$ cat src/rtl/tdm_pkg.sv
// Shared types and constants for the 8:1 TDM receive path.
package tdm_pkg;

    localparam int unsigned N_CH  = 8;
    localparam int unsigned SEL_W = $clog2(N_CH);

    typedef enum logic {
        HUNT = 1'b0,
        RUN  = 1'b1
    } state_e;

    // One-hot decode of a slot index.
    function automatic logic [N_CH-1:0] slot_onehot(input logic [SEL_W-1:0] sel);
        slot_onehot      = '0;
        slot_onehot[sel] = 1'b1;
    endfunction

endpackage

$ cat src/rtl/tdm_demux8_rx_if.sv
// Serial slot input and assembled-frame output bundle of the TDM receiver.
interface tdm_demux8_rx_if;
    import tdm_pkg::*;

    logic             din;
    logic             din_vld;
    logic             fsync;
    logic [N_CH-1:0]  dout;
    logic             dout_vld;
    logic [SEL_W-1:0] slot;
    logic [N_CH-1:0]  ch_en;
    logic             sync_err;
    logic             locked;

    modport master (
        output din, din_vld, fsync,
        input  dout, dout_vld, slot, ch_en, sync_err, locked
    );

    modport slave (
        input  din, din_vld, fsync,
        output dout, dout_vld, slot, ch_en, sync_err, locked
    );

endinterface

$ cat src/rtl/decoder_3_8_en.sv
// Slot index plus enable to one-hot channel write enable.
module decoder_3_8_en #(
    parameter int unsigned N_CH  = 8,
    parameter int unsigned SEL_W = $clog2(N_CH)
) (
    input  logic [SEL_W-1:0] sel,
    input  logic             en,
    output logic [N_CH-1:0]  onehot_c
);

    always_comb begin
        onehot_c = '0;
        for (int unsigned k = 0; k < N_CH; k++) begin
            onehot_c[k] = en && (sel == SEL_W'(k));
        end
    end

endmodule

$ cat src/rtl/tdm_demux8_rx.sv
// TDM receiver: routes serial slot bits into a shadow frame, publishes complete
// frames on dout and tracks frame alignment from fsync.
module tdm_demux8_rx
    import tdm_pkg::*;
(
    input  logic             clk,
    input  logic             rst_n,
    tdm_demux8_rx_if.slave   bus
);

    localparam logic [SEL_W-1:0] LAST_SLOT = SEL_W'(N_CH - 1);
    localparam logic [SEL_W-1:0] SLOT_ONE  = SEL_W'(1);

    state_e           state_q, state_d;
    logic [SEL_W-1:0] slot_q, slot_d;
    logic [N_CH-1:0]  shadow_q, shadow_d;
    logic [N_CH-1:0]  dout_q, dout_d;
    logic             dout_vld_q, dout_vld_d;
    logic             sync_err_q, sync_err_d;
    logic [N_CH-1:0]  ch_en_c;

    decoder_3_8_en #(.N_CH(N_CH), .SEL_W(SEL_W)) u_dec (
        .sel      (slot_q),
        .en       (bus.din_vld && (state_q == RUN)),
        .onehot_c (ch_en_c)
    );

    // Alignment state machine and shadow-frame write path.
    always_comb begin
        state_d    = state_q;
        slot_d     = slot_q;
        shadow_d   = shadow_q;
        dout_d     = dout_q;
        dout_vld_d = 1'b0;
        sync_err_d = 1'b0;
        if (bus.din_vld) begin
            case (state_q)
                HUNT: begin
                    if (bus.fsync) begin
                        shadow_d[0] = bus.din;
                        slot_d      = SLOT_ONE;
                        state_d     = RUN;
                    end
                end
                RUN: begin
                    if (bus.fsync) begin
                        // A sync anywhere but slot 0 restarts the frame.
                        sync_err_d  = (slot_q != '0);
                        shadow_d[0] = bus.din;
                        slot_d      = SLOT_ONE;
                    end else if (slot_q == '0) begin
                        sync_err_d = 1'b1;
                        state_d    = HUNT;
                    end else begin
                        shadow_d = (shadow_q & ~ch_en_c) | ({N_CH{bus.din}} & ch_en_c);
                        slot_d   = slot_q + SLOT_ONE;
                        if (slot_q == LAST_SLOT) begin
                            dout_d     = {bus.din, shadow_q[N_CH-2:0]};
                            dout_vld_d = 1'b1;
                        end
                    end
                end
                default: state_d = HUNT;
            endcase
        end
    end

    always_ff @(posedge clk) begin
        if (!rst_n) begin
            state_q    <= HUNT;
            slot_q     <= '0;
            shadow_q   <= '0;
            dout_q     <= '0;
            dout_vld_q <= 1'b0;
            sync_err_q <= 1'b0;
        end else begin
            state_q    <= state_d;
            slot_q     <= slot_d;
            shadow_q   <= shadow_d;
            dout_q     <= dout_d;
            dout_vld_q <= dout_vld_d;
            sync_err_q <= sync_err_d;
        end
    end

    assign bus.dout     = dout_q;
    assign bus.dout_vld = dout_vld_q;
    assign bus.slot     = slot_q;
    assign bus.ch_en    = ch_en_c;
    assign bus.sync_err = sync_err_q;
    assign bus.locked   = (state_q == RUN);

endmodule

$ cat src/flat_wrapper.sv
// flat-port wrapper written by rule: the top's interface ports become plain ports
module tdm_demux8_rx_flat import tdm_pkg::*;
  (clk, rst_n, bus_din, bus_din_vld, bus_fsync, bus_dout, bus_dout_vld, bus_slot, bus_ch_en, bus_sync_err, bus_locked);
  tdm_demux8_rx_if bus_i ();
  input  logic clk;
  input  logic rst_n;
  input wire logic [$bits(bus_i.din)-1:0] bus_din;
  input wire logic [$bits(bus_i.din_vld)-1:0] bus_din_vld;
  input wire logic [$bits(bus_i.fsync)-1:0] bus_fsync;
  output wire logic [$bits(bus_i.dout)-1:0] bus_dout;
  output wire logic [$bits(bus_i.dout_vld)-1:0] bus_dout_vld;
  output wire logic [$bits(bus_i.slot)-1:0] bus_slot;
  output wire logic [$bits(bus_i.ch_en)-1:0] bus_ch_en;
  output wire logic [$bits(bus_i.sync_err)-1:0] bus_sync_err;
  output wire logic [$bits(bus_i.locked)-1:0] bus_locked;
  assign bus_i.din = bus_din;
  assign bus_i.din_vld = bus_din_vld;
  assign bus_i.fsync = bus_fsync;
  assign bus_dout = bus_i.dout;
  assign bus_dout_vld = bus_i.dout_vld;
  assign bus_slot = bus_i.slot;
  assign bus_ch_en = bus_i.ch_en;
  assign bus_sync_err = bus_i.sync_err;
  assign bus_locked = bus_i.locked;
  tdm_demux8_rx u_core (.clk(clk), .rst_n(rst_n), .bus(bus_i));
endmodule
$ cat config.mk
export PLATFORM = ihp-sg13g2
export DESIGN_NAME = tdm_demux8_rx_flat
export DESIGN_NICKNAME = d
export VERILOG_FILES = /design/src/rtl/tdm_pkg.sv /design/src/rtl/tdm_demux8_rx_if.sv /design/src/rtl/decoder_3_8_en.sv /design/src/rtl/tdm_demux8_rx.sv /design/src/flat_wrapper.sv
export SDC_FILE = /design/constraint.sdc
export NUM_CORES = 1
export LEC_CHECK = 0
export ABC_CLOCK_PERIOD_IN_PS = 2800
export BUFFER_PORTS_ARGS = -buffer_cell sg13g2_buf_1
export CAP_MARGIN = 5
export CORE_MARGIN = 24
export CORE_UTILIZATION = 35
export DETAILED_ROUTE_END_ITERATION = 16
export PLACE_DENSITY = 0.58
export SLEW_MARGIN = 20
export SYNTH_ARGS = -nofsm -noshare
export SYNTH_HDL_FRONTEND = slang
export SYNTH_HIERARCHICAL = 1
export SYNTH_SLANG_ARGS = --single-unit
export TNS_END_PERCENT = 50
$ cat constraint.sdc
create_clock -name clk -period 2.8 [get_ports clk]
set_clock_uncertainty 0.15 [all_clocks]
set_input_delay 0.14 -clock clk [delete_from_list [all_inputs] [get_ports clk]]
set_output_delay 0.14 -clock clk [all_outputs]
set_load 0.05 [all_outputs]
; After elaboration in Yosys (flattened, before gate mapping)
; Index checks and enable logic that the tools add are counted.
[classes]
eq_ne = 9
n_reduce_logical = 16
mux = 15
n_bitwise = 9
addsub = 1
[ops]
columns = cell, n
row1 = AND 8 bit, 2
row2 = == test 3 bit (second input constant), 4
row3 = logical AND 1 bit, 9
row4 = 2-to-1 mux 1 bit, 9
row5 = 2-to-1 mux 3 bit, 3
row6 = inverter 8 bit, 1
row7 = bitwise OR 8 bit, 1
row8 = == test 3 x 2 -> 1 bit (second input constant), 2
row9 = case mux 3 bit (2 select lines), 1
row10 = AND reduction 3 bit, 2
row11 = inverter 1 bit, 5
row12 = AND reduction 5 bit, 1
row13 = OR reduction 5 bit, 1
row14 = case mux 1 bit (2 select lines), 2
row15 = AND reduction 4 bit, 1
row16 = adder 3 x 1 -> 3 bit (second input constant), 1
row17 = == test 3 x 1 -> 1 bit (second input constant), 1
row18 = zero test 3 bit, 1
row19 = != test 3 bit (second input constant), 1
row20 = nonzero test 3 bit, 1
row21 = != test 2 bit (second input constant), 1
[word_totals]
out_inout_bits = 22
elab_cells = 57
regBits = 22

; Depth between registers and ports, before layout
; Gate-level depths: netlist (run 1).
[depth]
ltp_word = 8
mapped_depth = 7

; By module
; The synthesis (run 1) kept the hierarchy.
[modules_own_cells]
columns = module, cells_each, seq_area_each_um2, area_per_inst_um2, instances
row1 = tdm_demux8_rx, 120, 1028.8, 1992.2, 1
row2 = decoder_3_8_en, 13, 0.0, 119.8, 1

; Worst setup path after synthesis (run 1)
; Ideal clock, no wire load.
[synth_timing]
path_kind = reg2reg
from = register u_core.state_q, in the netlist u_core/bus.locked
to = register u_core.shadow_q[4]
path_buffers = 0
path_slack_ps = 925
period_less_slack_ps = 1875
t_arrival_ps = 1603
path_stages_with_launch = 8
cell_sequence = dfrbpq_1 -> nand2_1 -> inv_1 -> nand2_2 -> nor3_1 -> inv_1 -> nor3_1 -> mux2_1
[synth_via]
elab_chain_cells = 5
[synth_rtl]
columns = element, line
row1 = "start, declared", tdm_demux8_rx.sv:14  ; state_e state_q, state_d;
row2 = "start signal, assigned", tdm_demux8_rx.sv:77  ; state_q <= state_d;
row3 = logical AND 1 bit *, tdm_demux8_rx.sv:24  ; .en (bus.din_vld && (state_q == RUN)),
row4 = logical AND 1 bit *, decoder_3_8_en.sv:14  ; onehot_c[k] = en && (sel == SEL_W'(k));
row5 = named net bus_ch_en[4], flat_wrapper.sv:13  ; output wire logic [$bits(bus_i.ch_en)-1:0] bus_ch_en;
row6 = inverter 8 bit, tdm_demux8_rx.sv:55  ; shadow_d = (shadow_q & ~ch_en_c) | ({N_CH{bus.din}} & ch_en_c);
row7 = AND 8 bit, tdm_demux8_rx.sv:55
row8 = bitwise OR 8 bit *, tdm_demux8_rx.sv:55
row9 = "end signal, assigned", tdm_demux8_rx.sv:79  ; shadow_q <= shadow_d;
row10 = "end, declared", tdm_demux8_rx.sv:16  ; logic [N_CH-1:0] shadow_q, shadow_d;
; The timed path passes the listed nets; every way through them passes the cells marked *.
; A chain may end at the register's enable or synchronous reset.

; Final worst setup path (run 1)
[layout_timing]
from = register u_core.slot_q[1], in the netlist u_core/bus.slot[1]
to = output bus_ch_en[2]
[layout_via]
elab_chain_cells = 2
[layout_rtl]
columns = element, line
row1 = "start, declared", tdm_demux8_rx.sv:15  ; logic [SEL_W-1:0] slot_q, slot_d;
row2 = "start signal, assigned", tdm_demux8_rx.sv:78  ; slot_q <= slot_d;
row3 = == test 3 x 2 -> 1 bit, decoder_3_8_en.sv:14
row4 = logical AND 1 bit, decoder_3_8_en.sv:14
row5 = "end, declared", flat_wrapper.sv:13
; Every way passes these cells.

==> summary.txt, run 1 <==
Clock network
  • # H-tree levels: 2
  • Post-CTS Resized: 0
  • Clock slew at the register clock pins of the worst setup and hold paths: 0.04 ns
  • CTS tree: done
  • Worst skew pair latency: between 0.15 and 0.2 ns
  • Clock sink count: 21
  • CTS buffer count: 5
  • CTS root buf: buf_4
  • Hold_buf cts: 0
  • Postcts setup bufs: 0
  • CTS max path bufs: 2

Cells and area
  • Area growth syn-to-layout: 19.2%
  • Share of cells above drive strength 1: 0.0474
  • Highest-count cells in the layout ignoring fill and taps: 36 x buf_1, 22 x inv_1, 21 x dfrbpq_1, 21 x tiehi, 14 x nor2_1
  • ANT cells: 0
  • Final nets: a little under 200
  • Commonest non-fill, non-tap cell in the layout: buf_1

Hold path
  • HP Class: in2reg
  • HP Start: rst_n

Synthesis
  • Syn. warnings: 5
  • Post-synthesis cell type count: 26
  • Synth Register Bits: 21
  • Post-Synthesis Cells: 133
  • Cell Area, Synth: 2110 um2
  • Synthesized area per cell: roughly 16 um2
  • Register area share after synthesis: 0.487

Global route
  • Largest net degree at the start of global routing: 9
  • Grt ovf: 0
  • Initial antenna violation count: 0
  • Gr usage total: 0.0340
  • Vias in the first global route: 1006
  • First-pass GRT wire length: 6.00 mm

Routing
  • Final ANT Viol Nets: 0
  • 1st-iter DRT viols: around 70
  • Wire length per cell: 19.7 um
  • WL final: 3.74 mm
  • Vias per inst: 5.23
  • Pre-Repair DR Iteration Count: 4
  • Via Count: 993
  • DRC Markers: 0

Placement
  • Post-place setup slack: 1.47 ns
  • Global placer's final weighted congestion: 0.511
  • Detailed placer's ending HPWL: 3.04 mm
  • I/O Buffers: 26

Status
  • Outcome: completed

Pwr
  • Combinational share of power: 0.055
  • Max VDD drop: 1430 uV
  • Sw Share: 0.160
  • P_sw: 92.3 uW
  • Cell Pwr Density: approximately 230 nW/um2
  • Power Internal: 485 uW
  • Overall Power: 577 uW
  • Sequential Power Share: 0.710
  • Leakage: 193 nW
  • Clock share of power: 0.236

Timing
  • Final Slew Violations: 0
  • Worst Max-Slew Pin Slew: 0.259 ns
  • Final worst setup slack: ~1.5 ns
  • F_max: between 0.7 and 0.8 GHz
  • Setup violators final: 0
  • Sum of negative setup slack: 0 ns
  • Worst hold slack: 0.0866 ns
  • Slew margin rel.: 0.897
  • Final Hold Fails: 0
  • Fin crit period: around 1.3 ns
  • Fin crit share: 0.477
  • RSZ-0062 raised after global routing: false
  • Max-fanout violation count: 0

Setup path
  • Reg2reg end: u_core/shadow_q[6]$_SDFFE_PN0P_
  • WS Path Type: reg2out
  • Req. time, crit path: 2.51 ns
  • Worst Path Max Fanout: 7
  • Worst setup path startpoint: u_core/bus.slot[1]$_SDFFE_PN0P_
  • FF-to-FF path depth: 6
  • Worst setup endpoint: bus_ch_en[2]
  • Worst endpoint data arrival time: ~1.1 ns
  • R2R Setup Slk: 1.55 ns
  • Critical path startpoint category: flop
  • Origin of the critical flop-to-flop path: u_core/bus.slot[1]$_SDFFE_PN0P_
  • Critical Path End Type: primary output

Job
  • Total of max-cap violations: 0

Die
  • Core area: 5550 um2
  • Die Ht: 126 um
  • Die ar.: about 16000 um2
  • Rows: 19
  • TAP cells: 0
  • Starting density of the core: 0.381
  • # IOs: 27
  • Die width: 126 um
[routing by layer]
layer	wire length [um]	up-vias	track usage
Metal1	-	549	-
Metal2	1860	436	0.0795
Metal3	1860	8	0.0586
Metal4	19	0	0
Metal5	0	-	0
[flip-flops by register name (all words and copies together), names as in the netlist]
register,flops
u_core/bus.dout,8
u_core/shadow_q,7
u_core/bus.slot,3
u_core/bus.dout_vld,1
u_core/bus.locked,1
u_core/bus.sync_err,1
[cells by family after synthesis]
| kind of cell | share of synthesized area |
|---|---|
| compound gates | 0.116 |
| other cells | 0.00344 |
| mux | 0.0601 |
| flops | 0.487 |
| buf+inv | 0.0919 |
| xor+xnor | 0.00687 |
| simple gates | 0.235 |
[power by group through the flow]
stage	clock network [mW]	logic, mW	registers, mW
floorplan	0	0.0184	0.420
global placement	0	0.0307	0.415
detailed placement	0	0.0313	0.415
CTS	0.144	0.0314	0.409
global route	0.156	0.0353	0.409
finish	0.136	0.0316	0.410
[worst max-delay path, stage by stage, from the launching register on]
cell and delay [ns]:
dfrbpq_1 0.25, buf_1 0.18, nand2b_1 0.11, nor2_1 0.10
buf_1 0.23
[worst min path at each step]
stage / to / slack, ns / depth (start not counted)
after global routing: u_core/bus.slot[2]$_SDFFE_PN0P_ / 0.08 / 3
final: u_core/bus.locked$_SDFFE_PN0P_ / 0.09 / 3
after floorplan: u_core/bus.slot[0]$_SDFFE_PN0P_ / 0.11 / 2
after global placement: u_core/bus.dout[7]$_SDFFE_PN0P_ / 0.14 / 2
after detailed placement: u_core/bus.dout[6]$_SDFFE_PN0P_ / 0.15 / 2
after CTS: u_core/bus.locked$_SDFFE_PN0P_ / 0.07 / 3
[Yosys cell counts]
library cell | number | area (um2)
nand2b_2 | 1 | 14.5
xnor2_1 | 1 | 14.5
inv_1 | 19 | 103
tiehi | 1 | 7.26
nand3_1 | 3 | 27.2
nand2_1 | 4 | 29.0
nor3_1 | 9 | 81.6
buf_1 | 2 | 14.5
nor3_2 | 2 | 32.7
and2_1 | 1 | 9.07
a21o_1 | 2 | 25.4
a21oi_1 | 12 | 109
nand2_2 | 1 | 10.9
or3_1 | 10 | 127
o21ai_1 | 11 | 99.8
dfrbpq_1 | 21 | 1030
nor4_1 | 1 | 10.9
nand2b_1 | 3 | 27.2
buf_4 | 3 | 43.5
nor2_1 | 14 | 102
nand3b_1 | 1 | 12.7
mux2_1 | 7 | 127
buf_8 | 1 | 23.6
nand4_1 | 1 | 10.9
buf_2 | 1 | 9.07
a22oi_1 | 1 | 10.8
[metrics by stage]
stage / cell area (um2) / cells / utilization
2_1_floorplan: 2260 / 153 / -
3_3_place_gp: 2430 / 182 / 0.437
3_5_place_dp: 2430 / 182 / 0.437
4_1_cts: 2520 / 190 / 0.453
5_1_grt: 2520 / 190 / 0.453
6_report: 2520 / 190 / 0.453
[layout make-up]
type	count	area, um2
Inverter	19	103
Clock buffer	5	72.6
Clock inverter	3	16.3
Tie cell	21	152
Timing Repair Buffer	36	261
Multi-Input combinational cell	85	882
Fill cell	365	3030
Sequential cell	21	1030
No activity file was read; power rests on OpenSTA's default activity.
==> run 2: changes to the inputs <==
- ABC_CLOCK_PERIOD_IN_PS: 2800 -> 1270
- clock period: 2.8 -> 1.27 ns (I/O delays scaled with it)
==> summary.txt, run 2 (synthesis results as in run 1) <==
Die
  • Core area: 5550 um2
  • Die Ht: 126 um
  • # IOs: 27
  • Die width: 126 um
  • Rows: 19
  • TAP cells: 0
  • Starting density of the core: 0.381
  • Die ar.: 15800 um2

Placement
  • Detailed placer's ending HPWL: between 3 and 4 mm
  • Post-place setup slack: between 0.08 and 0.09 ns
  • I/O Buffers: 26
  • Global placer's final weighted congestion: 0.507
  • Placed cells: ~190

Pwr
  • Leakage: 186 nW
  • Cell Pwr Density: 485 nW/um2
  • Max VDD drop: 3880 uV
  • Overall Power: about 1.3 mW

Routing
  • Pre-Repair DR Iteration Count: 4
  • Metal2 WL: ~1.9 mm
  • Metal3 wire len: ~2.0 mm
  • DRC Markers: 0
  • WL final: 3.98 mm
  • Metal4 Routed Length: 36 um
  • 1st-iter DRT viols: 47
  • Via Count: 1026
  • Wire length per cell: 20.2 um
  • Vias per inst: 5.21
  • Final ANT Viol Nets: 0

Setup path
  • Critical path startpoint category: flop
  • R2R Setup Slk: 0.07 ns
  • Reg2reg end: u_core/shadow_q[0]$_SDFFE_PN0P_
  • CP max stage delay: 0.21 ns
  • Origin of the critical flop-to-flop path: u_core/bus.locked$_SDFFE_PN0P_
  • Req. time, crit path: 1.19 ns
  • CP max-delay cell: dfrbpq_2
  • CP top delay family: simple AND/OR/NAND/NOR gates
  • CP Buf/Inv Count: 1
  • WS Path Type: reg2reg
  • Worst endpoint data arrival time: between 1 and 1.5 ns
  • Critical path, cell by cell: nand2_2 > inv_2 > nand2b_2 > nor3_2 > nand3_1 > o21ai_1 > mux2_1
  • Critical Path End Type: flop
  • FF-to-FF path depth: 7
  • Worst Path Max Fanout: 4

Cells and area
  • Final nets: 201
  • ANT cells: 0
  • Area growth syn-to-layout: 25.3%
  • Share of cells above drive strength 1: 0.122
  • Max reg flops: 8
  • Final Non-Filler Cells: 197
  • Commonest non-fill, non-tap cell in the layout: buf_1
  • Highest-count cells in the layout ignoring fill and taps: 40 x buf_1, 21 x inv_1, 21 x tiehi

Global route
  • Largest net degree at the start of global routing: 9
  • Grt ovf: 0
  • Gr usage total: 0.0371
  • Vias in the first global route: 1121
  • Initial antenna violation count: 0
  • First-pass GRT wire length: about 6.6 mm

Status
  • Outcome: completed

Hold path
  • HP Class: in2reg
  • Hold Path Depth: 4
  • Hold endpoint: u_core/bus.dout[7]$_SDFFE_PN0P_
  • HP Start: bus_din

Timing
  • Sum of negative setup slack: 0 ns
  • Fin crit share: 0.941
  • Slew margin rel.: 0.893
  • Final worst setup slack: between 0.07 and 0.08 ns
  • Setup violators final: 0
  • RSZ-0062 raised after global routing: false
  • Max-fanout violation count: 0
  • Worst Max-Slew Pin Slew: 0.269 ns
  • F_max: between 0.8 and 0.9 GHz
  • Final Slew Violations: 0
  • Final Hold Fails: 0
  • Fin crit period: approximately 1.2 ns
  • Worst hold slack: 0.0189 ns

Clock network
  • # H-tree levels: 2
  • Clock sink count: 21
  • CTS tree: done
  • CTS buffer count: 5
  • CTS root buf: buf_4
  • Worst skew pair latency: about 0.18 ns
  • Clock slew at the register clock pins of the worst setup and hold paths: 0.04 ns
  • CTS max path bufs: 2

Job
  • Total of max-cap violations: 0
==> run 2: changes by cell type in the layout (fill, tap and decap cells not counted), moves of 2 or more <==
cell,previous run,this run
buf_1,36,40
dfrbpq_1,21,17
dfrbpq_2,0,4
dlygate4sd3_1,0,2
nor2_1,14,9
nor2_2,0,5
nor3_1,9,6
nor3_2,2,5
==> run 2: routing by layer <==
layer / global-route usage / up-vias / share of wire
Metal1: - / 564 / -
Metal2: 0.0842 / 451 / 0.49
Metal3: 0.0661 / 11 / 0.50
Metal4: 0 / 0 / 0.0090
Metal5: 0 / - / 0
==> run 2: worst register-to-register path: cells and delay by family (launching register included) <==
| kind | cells | stage delay (ns) |
|---|---|---|
| AND/OR/NAND/NOR | 4 | 0.39 |
| multiplexers | 1 | 0.18 |
| flip-flops | 1 | 0.21 |
| buffers and inverters | 1 | 0.05 |
| AO/OA/AOI/OAI | 1 | 0.11 |
==> run 2: stage by stage <==
stage | instance area (um2) | utilization
after floorplan | 2310 | -
after global placement | 2520 | 0.455
after detailed placement | 2520 | 0.455
after CTS | 2650 | 0.477
after global routing | 2650 | 0.477
final | 2650 | 0.477
==> run 2: layout make-up <==
type                    instances  area (um2)
fillers                       355        2900
repair buffers                 43         337
inverters                      19         105
clock buffers                   5        72.6
tie cells                      21         152
clock inverters                 3        16.3
multi-input cells              85         925
flip-flops and latches         21        1040
==> run 2: how the worst max path moves through the flow <==
stage / start / to / depth (start not counted)
3_5_place_dp: u_core/bus.locked$_SDFFE_PN0P_ / u_core/shadow_q[0]$_SDFFE_PN0P_ / 7
5_1_grt: u_core/bus.locked$_SDFFE_PN0P_ / u_core/shadow_q[0]$_SDFFE_PN0P_ / 7
6_report: u_core/bus.locked$_SDFFE_PN0P_ / u_core/shadow_q[0]$_SDFFE_PN0P_ / 7
4_1_cts: u_core/bus.locked$_SDFFE_PN0P_ / u_core/shadow_q[0]$_SDFFE_PN0P_ / 7
3_3_place_gp: u_core/bus.locked$_SDFFE_PN0P_ / u_core/shadow_q[0]$_SDFFE_PN0P_ / 7
2_1_floorplan: u_core/bus.locked$_SDFFE_PN0P_ / u_core/shadow_q[0]$_SDFFE_PN0P_ / 7
==> run 2: where the power goes <==
part           internal [mW]  switching [mW]
Sequential             0.901         0.00549
Clock                  0.152           0.148
Combinational         0.0228          0.0540
==> run 2: what timing repair did <==
item	CTS	global route
gates resized for setup	0	0
hold buffers	2	0
setup buffers	0	0
endpoints found under the hold margin	2	0
==> run 3: changes to the inputs <==
- CORE_UTILIZATION: 35 -> 50
- PLACE_DENSITY: 0.58 -> 0.78
==> summary.txt, run 3 (synthesis results as in run 1) <==
Status
  • Outcome: completed

Global route
  • Busiest layer in global routing: Metal2
  • Initial antenna violation count: 0
  • Grt ovf: 0
  • Vias in the first global route: between 1000 and 1500
  • First-pass GRT wire length: 6.08 mm
  • Gr usage total: 0.0441
  • GR Util Metal2: 0.106
  • Metal4 Use GR: 0
  • Largest net degree at the start of global routing: 9
  • Metal3 Use GR: 0.0733

Timing
  • Max-fanout violation count: 0
  • Worst Max-Slew Pin Slew: 0.302 ns
  • Final Slew Violations: 0
  • F_max: roughly 0.8 GHz
  • Fin crit share: 0.969
  • RSZ-0062 raised after global routing: true
  • Setup violators final: 0
  • Final Hold Fails: 0
  • Final worst setup slack: 0.0399 ns
  • Slew margin rel.: 0.879
  • Fin crit period: between 1 and 1.5 ns
  • Worst hold slack: approximately 0.05 ns

Pwr
  • Max VDD drop: roughly 5100 uV
  • Leakage: about 87 nW
  • Cell Pwr Density: approximately 450 nW/um2

Placement
  • Global placer's final weighted congestion: 0.529
  • Detailed placer's ending HPWL: between 3 and 4 mm
  • I/O Buffers: 26
  • Post-place setup slack: ~0.056 ns

Cells and area
  • Max reg flops: 8
  • Share of cells above drive strength 1: 0.136
  • ANT cells: 0
  • Fillers: 212
  • Commonest non-fill, non-tap cell in the layout: buf_1
  • Area growth syn-to-layout: 26.2%
  • Final nets: 203
  • Highest-count cells in the layout ignoring fill and taps: 37 x buf_1, 21 x inv_1, 21 x tiehi

Die
  • Die width: 113 um
  • Die ar.: 12800 um2
  • Starting density of the core: 0.539
  • Rows: 16
  • Die Ht: 113 um
  • TAP cells: 0
  • Core area: 3920 um2
  • # IOs: 27

Clock network
  • CTS max path bufs: 2
  • # H-tree levels: 2
  • CTS buffer count: 5
  • Clock slew at the register clock pins of the worst setup and hold paths: 0.07 ns
  • Worst skew pair latency: about 0.20 ns
  • Clock sink count: 21
  • Postcts setup bufs: 0
  • CTS tree: done
  • CTS root buf: buf_2

Setup path
  • Critical path, cell by cell: dlygate4sd3_1 > buf_1 > dlygate4sd3_1 > xnor2_1 > nor3_1
  • CP max stage delay: 0.42 ns
  • WS Path Type: in2reg
  • Top cell by count, worst path: dlygate4sd3_1
  • Critical Path End Type: flop
  • Worst Path Max Fanout: 7
  • CP top delay family: buffers and inverters
  • Critical path startpoint category: primary input
  • CP Buf/Inv Count: 3
  • Req. time, crit path: ~1.2 ns
  • Worst endpoint data arrival time: 1.15 ns
  • CP max-delay cell: dlygate4sd3_1

Routing
  • Vias per inst: 5.23
  • Metal3 wire len: around 1.8 mm
  • Wire length per cell: around 19 um
  • Via Count: 1040
  • 1st-iter DRT viols: 52
  • DRC Markers: 0
  • Final ANT Viol Nets: 0
  • Pre-Repair DR Iteration Count: 4
  • Metal4 Routed Length: around 140 um
  • Metal2 WL: 1.91 mm
  • WL final: approximately 3.8 mm

Job
  • Total of max-cap violations: 0

Hold path
  • HP Class: in2reg
## run 3: cell types whose count changed in the layout (fill, tap and decap cells not counted), sizes merged
| cell | previous run | this run |
|---|---|---|
| dlygate4sd3 | 2 | 5 |
| buf | 46 | 45 |
## run 3: cell type report
class | instances | area, um2 | share of cell area
inverter | 19 | 105 | 0.0395
multi-input combinational | 85 | 933 | 0.350
clock buffer | 5 | 45.4 | 0.0170
tie | 21 | 152 | 0.0572
sequential | 21 | 1040 | 0.389
clock inverter | 3 | 16.3 | 0.00613
timing repair buffer | 45 | 377 | 0.142
## run 3: where the power goes
group / internal [mW] / total [mW] / switching, mW
registers: 0.896 / 0.902 / 0.00586
logic: 0.0275 / 0.0819 / 0.0544
clock network: 0.0856 / 0.227 / 0.141
## run 3: metrics by stage
stage | power, mW | TNS, ns | util | cell area [um2] | instances
floorplan | 0.969 | -0.733 | - | 2310 | 153
global placement | 0.987 | 0 | 0.640 | 2510 | 186
detailed placement | 0.989 | 0 | 0.640 | 2510 | 186
CTS | 1.22 | 0 | 0.677 | 2650 | 199
global route | 1.25 | -0.0117 | 0.680 | 2670 | 199
finish | 1.21 | 0 | 0.680 | 2670 | 199
## run 3: timing repair
| item | in CTS | in global routing |
|---|---|---|
| gates resized for setup | 0 | 4 |
| endpoints found under the hold margin | 3 | 0 |
| setup endpoints to repair | 0 | 10 |
| hold buffers | 5 | 0 |
## run 3: worst min-delay path, stage by stage
cell and delay (ns):
buf_1 0.08, nand2_2 0.05, a22oi_1 0.06, a21oi_1 0.08
## run 3: path summary, 6_finish.rpt
kind	startpoint	end	slack (ns)	depth (start not counted)
worst min register to register	u_core/bus.dout[1]$_SDFFE_PN0P_	u_core/bus.dout[1]$_SDFFE_PN0P_	0.17	2
worst max register to register	u_core/bus.locked$_SDFFE_PN0P_	u_core/shadow_q[0]$_SDFFE_PN0P_	0.05	7
worst min-delay path	bus_din_vld	u_core/bus.slot[0]$_SDFFE_PN0P_	0.05	4
worst max-delay path	bus_fsync	u_core/bus.sync_err$_SDFF_PN0_	0.04	5
## run 3: layer usage
metal,share of wire,up-vias
Metal1,-,565
Metal3,0.46,27
Metal5,0,-
Metal2,0.50,448
Metal4,0.037,0
